[config.mk]
export PLATFORM = ihp-sg13g2
export DESIGN_NAME = layer_drain_streamer
export DESIGN_NICKNAME = d
export VERILOG_FILES = /design/src/rtl/layer_drain_streamer.sv
export SDC_FILE = /design/constraint.sdc
export NUM_CORES = 1
export LEC_CHECK = 0
export ABC_AREA = 1
export BUFFER_PORTS_ARGS = -buffer_cell sg13g2_buf_2
export CORE_MARGIN = 20
export CORE_UTILIZATION = 23
export CTS_CLUSTER_DIAMETER = 30
export CTS_CLUSTER_SIZE = 5
export DETAILED_ROUTE_END_ITERATION = 6
export PLACE_DENSITY_LB_ADDON = 0.2
export SYNTH_ARGS = -nofsm -noshare
export SYNTH_HDL_FRONTEND = slang
export SYNTH_SLANG_ARGS = --single-unit
[constraint.sdc]
create_clock -name clk_i -period 2.6 [get_ports clk_i]
set_input_delay 0.39 -clock clk_i [delete_from_list [all_inputs] [get_ports clk_i]]
set_output_delay 0.39 -clock clk_i [all_outputs]
set_load 0.02 [all_outputs]
[src/rtl/layer_drain_streamer.sv]
// layer_drain_streamer: walks a wrap-around range of register-file entries
// through the file's combinational read port and serialises each 32-bit
// entry MSB-first as four bytes on a valid/ready byte stream, carrying the
// entry's pos tag as sideband.
module layer_drain_streamer #(
   parameter int ADDR_W = 5,
   parameter int DATA_W = 32,
   parameter int POS_W  = 4
) (
   input  logic              clk_i,
   input  logic              reset_n,
   input  logic              start_i,
   input  logic [ADDR_W-1:0] base_addr_i,
   input  logic [ADDR_W:0]   count_i,
   output logic [ADDR_W-1:0] op_address_o,
   input  logic [DATA_W-1:0] reg_i,
   input  logic [POS_W-1:0]  pos_i,
   output logic [7:0]        byte_o,
   output logic              byte_valid_o,
   input  logic              byte_ready_i,
   output logic              first_o,
   output logic              last_o,
   output logic [POS_W-1:0]  tag_o,
   output logic              busy_o,
   output logic              done_o
);

   // Largest legal drain length: every entry of the file exactly once.
   localparam logic [ADDR_W:0] MAX_COUNT = {1'b1, {ADDR_W{1'b0}}};
   localparam logic [ADDR_W:0] ONE_COUNT = {{ADDR_W{1'b0}}, 1'b1};

   typedef enum logic [1:0] {
      IDLE  = 2'd0,
      FETCH = 2'd1,
      SEND  = 2'd2,
      DONE  = 2'd3
   } state_t;

   state_t              state_reg, state_next;
   logic [ADDR_W-1:0]   addr_reg, addr_next;
   logic [ADDR_W:0]     remaining_reg, remaining_next;
   logic [DATA_W-1:0]   word_reg, word_next;
   logic [POS_W-1:0]    tag_reg, tag_next;
   logic [1:0]          idx_reg, idx_next;

   logic [ADDR_W:0]     count_clamped;
   logic [1:0]          lane;
   logic                in_send;
   logic                accept;

   assign count_clamped = (count_i > MAX_COUNT) ? MAX_COUNT : count_i;
   assign in_send       = (state_reg == SEND);
   assign accept        = in_send && byte_ready_i;
   // Byte 0 is the most significant byte of the word.
   assign lane          = 2'd3 - idx_reg;

   assign op_address_o  = addr_reg;
   assign tag_o         = tag_reg;
   assign byte_valid_o  = in_send;
   assign byte_o        = in_send ? word_reg[{lane, 3'b000} +: 8] : 8'd0;
   assign first_o       = in_send && (idx_reg == 2'd0);
   assign last_o        = in_send && (idx_reg == 2'd3) && (remaining_reg == ONE_COUNT);
   assign busy_o        = (state_reg != IDLE);
   assign done_o        = (state_reg == DONE);

   // State and datapath registers; reset aborts any drain in progress.
   always_ff @(posedge clk_i or negedge reset_n) begin
      if (!reset_n) begin
         state_reg     <= IDLE;
         addr_reg      <= '0;
         remaining_reg <= '0;
         word_reg      <= '0;
         tag_reg       <= '0;
         idx_reg       <= '0;
      end else begin
         state_reg     <= state_next;
         addr_reg      <= addr_next;
         remaining_reg <= remaining_next;
         word_reg      <= word_next;
         tag_reg       <= tag_next;
         idx_reg       <= idx_next;
      end
   end

   // Next-state and datapath update for the drain sequence.
   always_comb begin
      state_next     = state_reg;
      addr_next      = addr_reg;
      remaining_next = remaining_reg;
      word_next      = word_reg;
      tag_next       = tag_reg;
      idx_next       = idx_reg;
      case (state_reg)
         IDLE: begin
            if (start_i) begin
               addr_next      = base_addr_i;
               remaining_next = count_clamped;
               state_next     = (count_clamped == '0) ? DONE : FETCH;
            end
         end
         FETCH: begin
            // Whatever the file shows at this edge is the captured entry.
            word_next  = reg_i;
            tag_next   = pos_i;
            idx_next   = 2'd0;
            state_next = SEND;
         end
         SEND: begin
            if (accept) begin
               idx_next = idx_reg + 2'd1;
               if (idx_reg == 2'd3) begin
                  remaining_next = remaining_reg - ONE_COUNT;
                  if (remaining_reg == ONE_COUNT) begin
                     state_next = DONE;
                  end else begin
                     // Address wraps naturally at the file depth.
                     addr_next  = addr_reg + ADDR_W'(1);
                     state_next = FETCH;
                  end
               end
            end
         end
         DONE: begin
            state_next = IDLE;
         end
         default: begin
            state_next = IDLE;
         end
      endcase
   end

endmodule

# Yosys cells after proc, flatten, opt, wreduce, memory -nomap -nowiden
# Cells that the tools add are included.
classes:
  add_sub_neg: 4
  n_lt_le_gt_ge: 1
  eq_ne: 9
  shift: 1
  muxes: 19
  reduce_logical: 14
ops:
  columns: ["cell", "count"]
  rows:
  - ["indexed part select 32 x 6 -> 8 bit", 1]
  - ["2-to-1 mux 6 bit", 4]
  - ["2-to-1 mux 5 bit", 4]
  - ["2-to-1 mux 2 bit", 6]
  - ["case mux 6 bit (2 select lines)", 1]
  - ["case mux 5 bit (2 select lines)", 1]
  - ["2-to-1 mux 8 bit", 1]
  - ["case mux 2 bit (4 select lines)", 1]
  - ["== test 2 bit, second input constant", 3]
  - ["== test 6 x 1 -> 1 bit, second input constant", 1]
  - ["> comparator 6 bit, second input constant", 1]
  - ["zero test 6 bit", 1]
  - ["nonzero test 2 bit", 3]
  - ["subtractor 6 x 1 -> 6 bit, second input constant", 1]
  - ["adder 5 x 1 -> 5 bit, second input constant", 1]
  - ["AND reduction 5 bit", 1]
  - ["logical AND 1 bit", 4]
  - ["zero test 2 bit", 2]
  - ["!= test 2 x 1 -> 1 bit, second input constant", 2]
  - ["!= test 2 bit, second input constant", 2]
  - ["case mux 2 bit (2 select lines)", 1]
  - ["AND reduction 4 bit", 1]
  - ["AND reduction 3 bit", 1]
  - ["adder 2 x 1 -> 2 bit, second input constant", 1]
  - ["3 further kinds", 3]
word_totals:
  register_bits: 51
  inputBits: 51
  out_inout_bits: 22
  elab_cells: 54

# Longest topological paths before layout
# Gate-level depths: netlist of the first run.
logic_depth:
  ltp_word: 6
  mapped_depth: 9
  mapped_depth_nobuf: 9

# Least setup slack after synthesis of the first run
# Ideal clock, no wire load.
synth_timing:
  path_type: "register to output"
  start: "register state_reg[0]"
  end: "output last_o"
  t_arrival_ns: 0.815
  t_required_ns: 2.210
  slack_ns: 1.395
  path_stages_with_launch: 7
  path_buffers: 1
  path_cell_list: "dfrbpq_1 -> inv_4 -> nand2_2 -> buf_8 -> inv_8 -> nand4_1 -> nor2_1"
synth_between:
  elab_chain_len: 3
synth_rtl:
  columns: ["element", "line", "source"]
  rows:
  - ["start: declaration", "39", "state_t state_reg, state_next;"]
  - ["start signal: assignment", "76", "state_reg <= state_next;"]
  - ["== test 2 bit", "52", "assign in_send = (state_reg == SEND);"]
  - ["logical AND 1 bit (2 in series)", "62", "assign last_o = in_send && (idx_reg == 2'd3) && (remaining_reg == ONE_COUNT);"]
  - ["end: declaration", "22", "output logic last_o,"]
# No other way between the ends.

# Worst setup path in the final report of the first run
layout_timing:
  start: "register state_reg[0]"
  end: "output byte_o[2]"
layout_between:
  elab_chain_len: 2
layout_rtl:
  columns: ["element", "line", "source"]
  rows:
  - ["== test 2 bit", "52", null]
  - ["2-to-1 mux 8 bit", "60", "assign byte_o = in_send ? word_reg[{lane, 3'b000} +: 8] : 8'd0;"]
  - ["end: declaration", "18", "output logic [7:0] byte_o,"]
# No other way between the ends.

==> summary.txt, run 1 <==
Core area: 0.01914 mm^2
Max reg flops: 32
Hold depth: 2
CP delay by family, top: buffers and inverters
Mapped Nets: 313
Sequential fraction of the synthesis area: 54.69%
Post-route clock skew: 0.002365 ns
Outcome: completed
Sw frac: 28.70%
Slowest cell on the critical path: dfrbpq_1
Horiz. Die Dim: 180.9 um
Die Y: 180.9 um
Length of the first detailed-routing pass in iterations: 4
Worst VDD drop: 5952 uV
Worst path bufs/invs: 4
Internal Pwr Total: 0.002356 W
Clock power share: 13.9%
Part of the cycle the worst path needs: 61.41%
Post-CTS resize count: 0
Gpl congestion: 0.5423
Req. time, crit path: 2.21 ns
Crit path time final: 1.597 ns
Total Die Area: 0.03274 mm^2
CP Class: reg2out
Commonest non-fill, non-tap cell in the layout: buf_2
Layout area overhead: 20.93%
Number of cells on the critical path: 6
Placed Cells incl. Taps: 346
CTS Buf Count: 9
DRT iter0 DRCs: 79
Ys Warns: 1
Final ANT Viol Nets: 0
Max-fanout violation count: 0
Initial Util: 23.87%
Reg2reg path depth: 10
Slew @ Worst Pin: 0.3498 ns
Comb pwr share: 33.2%
Layout cell share with drive strength beyond 1: 25.56%
# DRC: 0
# Taps: 0
Max_cap viols: 0
Slew Limit Headroom: 86.05%
Final WS setup: 1.003 ns
RSZ-0062 raised after global routing: no
Cell Area, Placed: 0.005285 mm^2
Vias per cell: 5.633
Post-Syn Instances: 262
Pin count of the biggest net entering global routing: 9
Vias in the first global route: 2305
First-pass GRT wire length: 15570 um
Crit-path max FO: 8
Post-route insts no fill: 360
Yosys reg bits: 51
FP Rows: 36
Synth unique cells: 28
CTS root buffer: buf_8
Clock sink count: 51
PwrDens: 598.3 mW/mm^2
Post-route cell area: 0.005525 mm^2
CTS tree: done
ANT cells: 0
GRT overflow: 0
# IOs: 73
Worst setup EP type: output pin
Sw power: 0.0009487 W
Critical Path Start Type: register
Initial antenna violation count: 0
Pre-CTS setup slack: 1.159 ns
Max Fclk: 626.3 MHz
Syn Std Cell Area: 0.004569 mm^2
Drt wl/cell: 28.49 um
Hold Fails Final Rpt: 0
Max clock buf depth: 2
Final setup viols: 0
Sequential share of power: 52.9%
Critical-path cell list: inv_4 > nand2_2 > buf_1 > buf_1 > nor2_1 > buf_2
Most used cell, CP: buf_1
Clock slew at reported path FFs: 0.03 ns
Static Leak: 873.3 nW
DR vias: 2028
CTS hold repair buffers: 0
H-tree levels: 3
CP Data Arrival Time: 1.21 ns
Final TNS setup: 0 ns
Gr usage total: 4.319%
Nets: 408
# port buffers: 72
Pins Over Slew Limit: 0
Syn Area/Cell: 17.44 um^2
Commonest cells after routing, fill and taps aside: buf_2, nand2_1, dfrbpq_1, o21ai_1, mux2_1
Largest stage delay on the critical path: 0.22 ns
Hold Path Class: reg2reg
Post-CTS Setup Bufs: 0
Total wire length: 10260 um
Worst-skew pair later-pin latency: 0.17 ns
Final HPWL DP: 8282 um
cells in the mapped netlist:
master	number	area share, %
nand2_1	59	9.4
dfrbpq_1	51	55
mux2_1	28	11
o21ai_1	28	5.6
nor2_1	21	3.3
inv_1	18	2.1
a221oi_1	8	2.5
nand3_1	8	1.6
nand2b_1	6	1.2
buf_2	4	0.79
nand2_2	4	0.95
buf_1	3	0.48
nor3_1	3	0.60
xnor2_1	3	0.95
a21oi_1	2	0.40
a22oi_1	2	0.47
nor2_2	2	0.48
nor2b_1	2	0.40
and2_1	1	0.20
buf_8	1	0.52
inv_2	1	0.16
inv_4	1	0.24
inv_8	1	0.40
nand4_1	1	0.24
nor2b_2	1	0.28
nor3_2	1	0.36
nor4_1	1	0.24
xor2_1	1	0.32
power groups by stage:
stage               clock network, W  registers, W  logic (W)
floorplan                          0       0.00175   0.000766
finish                      0.000460       0.00175    0.00110
detailed placement                 0       0.00176    0.00111
CTS                         0.000475       0.00175    0.00112
global route                0.000501       0.00178    0.00123
global placement                   0       0.00176    0.00111
per-stage QoR:
stage	power (W)	util, %	hold slack (ns)
final	0.003306	28.87	0.3059
after global placement	0.002871	27.62	0.2924
after floorplan	0.002518	-	0.2814
after detailed placement	0.002874	27.62	0.2962
after global routing	0.003514	28.87	0.3201
after CTS	0.003346	28.87	0.3080
per-layer routing:
layer | global-route usage (%) | routed length [um] | vias to the layer above
Metal2 | 9.858 | 5094 | 909
Metal1 | - | - | 1113
Metal3 | 7.609 | 5130 | 6
Metal4 | 0.02734 | 32 | 0
Metal5 | 0 | 0 | -
area by class of cell:
type                    instances  area, um^2
clock inverters                 5       27.22
repair buffers                 92       798.3
flip-flops and latches         51        2498
fillers                      1316       13610
clock buffers                   9       212.3
inverters                      21       134.3
multi-input cells             182        1854
worst min-delay path, delay by kind of cell, from the launching register on:
family                 cells  cell delay [ns]
buffers and inverters      1             0.04
AO/OA/AOI/OAI              1             0.06
flip-flops                 1             0.17
kinds of logic after synthesis:
logic type      Yosys count  synth area share [%]
compound gates           40                 8.974
xor+xnor                  4                 1.271
buf+inv                  29                 4.726
flops                    51                 54.69
mux                      28                 11.12
simple gates            110                 19.22
worst paths after layout:
path	from	end	slack, ns
setup reg to reg	state_reg[0]$_DFFE_PN0P_	op_address_o[4]$_DFFE_PN0P_	1.25
max in group asynchronous	reset_n	word_reg[28]$_DFFE_PN0P_	1.57
setup / recovery	state_reg[0]$_DFFE_PN0P_	byte_o[2]	1.00
hold / removal	word_reg[12]$_DFFE_PN0P_	word_reg[12]$_DFFE_PN0P_	0.31
hold reg to reg	word_reg[12]$_DFFE_PN0P_	word_reg[12]$_DFFE_PN0P_	0.31
min in group asynchronous	reset_n	word_reg[19]$_DFFE_PN0P_	0.46
Power figures use the tool's default switching activity.
==> run 2, diff against run 1 <==
Clock period 2.6 ns to 1.7 ns, I/O delays scaled along.
==> run 2 against run 1 <==
Effect of this change: critical endpoint is now byte_o[3]; largest power group unchanged; sequential share of layout area is 0.25 points lower; clock-buffer cell count unchanged; hold slack worse by 0.062 ns; combinational power is 53% higher; via count about the same; largest cell class unchanged; clock skew hardly changed.
==> summary.txt, run 2 (synthesized netlist as in run 1, its figures left out) <==
Crit path time final: 1.424 ns
Core area: 0.01914 mm^2 (unchanged)
Die Y: 180.9 um (unchanged)
Final hold slack: 0.2442 ns (-0.06174 ns)
Horiz. Die Dim: 180.9 um (unchanged)
H-tree levels: 3 (unchanged)
Final HPWL DP: 8336 um (+0.65%)
Req. time, crit path: 1.44 ns (-0.77 ns)
Layout cell share with drive strength beyond 1: 25.55% (about the same)
Final WS setup: 0.2759 ns (-0.7274 ns)
Crit-path max FO: 8 (unchanged)
Hold depth: 3 (+1)
Placed Cells incl. Taps: 350 (+1.2%)
Total Die Area: 0.03274 mm^2 (unchanged)
Pre-CTS setup slack: 0.4367 ns (-0.7219 ns)
# DRC: 0 (unchanged)
Gpl congestion: 0.5509 (+1.6%)
Worst VDD drop: 16480 uV (+180%)
FP Rows: 36 (unchanged)
Initial Util: 23.87% (unchanged)
Hold Path Class: in2reg
Post-route insts no fill: 364 (+1.1%)
# IOs: 73 (unchanged)
PwrDens: 910.6 mW/mm^2 (+52%)
Slew @ Worst Pin: 0.3326 ns (-0.01722 ns)
GRT overflow: 0 (unchanged)
# port buffers: 72 (unchanged)
Critical-path cell list: inv_1 > nor2_1 > a221oi_1 > nor2_1 > buf_2
CP Data Arrival Time: 1.17 ns (-0.04 ns)
Final setup viols: 0 (unchanged)
Clock slew at reported path FFs: 0.03 ns (about the same)
Vias per cell: 5.574 (-1.1%)
Outcome: completed
DR vias: 2029 (+0.049%)
Hold Fails Final Rpt: 0 (unchanged)
Initial antenna violation count: 0 (unchanged)
Fillers: 1333 (+1.3%)
Length of the first detailed-routing pass in iterations: 4 (unchanged)
Most used cell, CP: nor2_1
Critical Path Start Type: register
Drt wl/cell: 28.08 um (-1.4%)
Post-route clock skew: 0.002205 ns (-0.0001595 ns)
CP Class: reg2out
Gr usage total: 4.316% (about the same)
# Taps: 0 (unchanged)
CTS tree: done
First-pass GRT wire length: 15520 um (-0.28%)
Pin count of the biggest net entering global routing: 9 (unchanged)
RSZ-0062 raised after global routing: no
Commonest cells after routing, fill and taps aside: buf_2, nand2_1, dfrbpq_1, o21ai_1, mux2_1
Layout area overhead: 21.60%
Reg2reg path depth: 5 (-5)
Static Leak: 868.7 nW (-0.53%)
Clock sink count: 51 (unchanged)
Commonest non-fill, non-tap cell in the layout: buf_2
Post-CTS Setup Bufs: 0 (unchanged)
DRT iter0 DRCs: 24 (-70%)
Post-CTS resize count: 0 (unchanged)
Max reg flops: 32 (unchanged)
Slowest cell on the critical path: nor2_1
Pins Over Slew Limit: 0 (unchanged)
Largest stage delay on the critical path: 0.28 ns (+0.06 ns)
CTS root buffer: buf_8
Nets: 412 (+0.98%)
Final TNS setup: 0 ns (unchanged)
Max clock buf depth: 2 (unchanged)
Final ANT Viol Nets: 0 (unchanged)
CTS hold repair buffers: 0 (unchanged)
Total wire length: 10220 um (-0.35%)
Worst setup EP type: output pin
ANT cells: 0 (unchanged)
Worst-skew pair later-pin latency: 0.17 ns (about the same)
Slew Limit Headroom: 86.74% (+0.69 points)
Vias in the first global route: 2294 (-0.48%)
Max Fclk: 702.2 MHz
Max-fanout violation count: 0 (unchanged)
Part of the cycle the worst path needs: 83.77%
CTS Buf Count: 9 (unchanged)
Max_cap viols: 0 (unchanged)
[run 2: per-layer routing]
| layer | GRT usage, % | vias up | wire length [um] |
|---|---|---|---|
| Metal3 | 7.734 | 6 | 5119 |
| Metal4 | 0 | 0 | 30 |
| Metal2 | 9.707 | 904 | 5072 |
| Metal1 | - | 1119 | - |
| Metal5 | 0 | - | 0 |
[run 2: per-stage QoR]
| stage | utilization [%] | cell area (um^2) | power, W |
|---|---|---|---|
| after floorplan | - | 4569 | 0.003851 |
| after detailed placement | 27.78 | 5316 | 0.004407 |
| after global routing | 29.03 | 5556 | 0.005366 |
| final | 29.03 | 5556 | 0.005059 |
| after CTS | 29.03 | 5556 | 0.005125 |
| after global placement | 27.78 | 5316 | 0.004407 |
[run 2: final timing paths]
path,to,startpoint,slack [ns]
setup / recovery,byte_o[3],idx_reg[0]$_DFFE_PN0P_,0.28
hold / removal,word_reg[11]$_DFFE_PN0P_,reg_i[11],0.24
setup reg to reg,word_reg[22]$_DFFE_PN0P_,state_reg[0]$_DFFE_PN0P_,0.50
hold reg to reg,word_reg[8]$_DFFE_PN0P_,word_reg[8]$_DFFE_PN0P_,0.31
max in group asynchronous,word_reg[10]$_DFFE_PN0P_,reset_n,0.90
min in group asynchronous,idx_reg[0]$_DFFE_PN0P_,reset_n,0.33
[run 2: critical path, delay by kind of cell (launching register included)]
kind,cells,cell delay (ns)
and+or+nand+nor,2,0.42
buffers and inverters,2,0.22
AOI/OAI and AO/OA,1,0.16
DFF,1,0.20
[run 2: cell type report]
cell class | count | area, um^2 | share of cell area [%]
Clock inverter | 5 | 27.22 | 0.4899
Sequential cell | 51 | 2498 | 44.97
Clock buffer | 9 | 212.3 | 3.821
Inverter | 21 | 134.3 | 2.417
Timing Repair Buffer | 96 | 829.2 | 14.92
Multi-Input combinational cell | 182 | 1854 | 33.38
[run 2: power by group]
part           switching (W)  total [W]  internal, W
Sequential          0.000229    0.00267      0.00244
Clock               0.000305   0.000705     0.000399
Combinational       0.000913    0.00168     0.000770
Total                0.00145    0.00506      0.00361
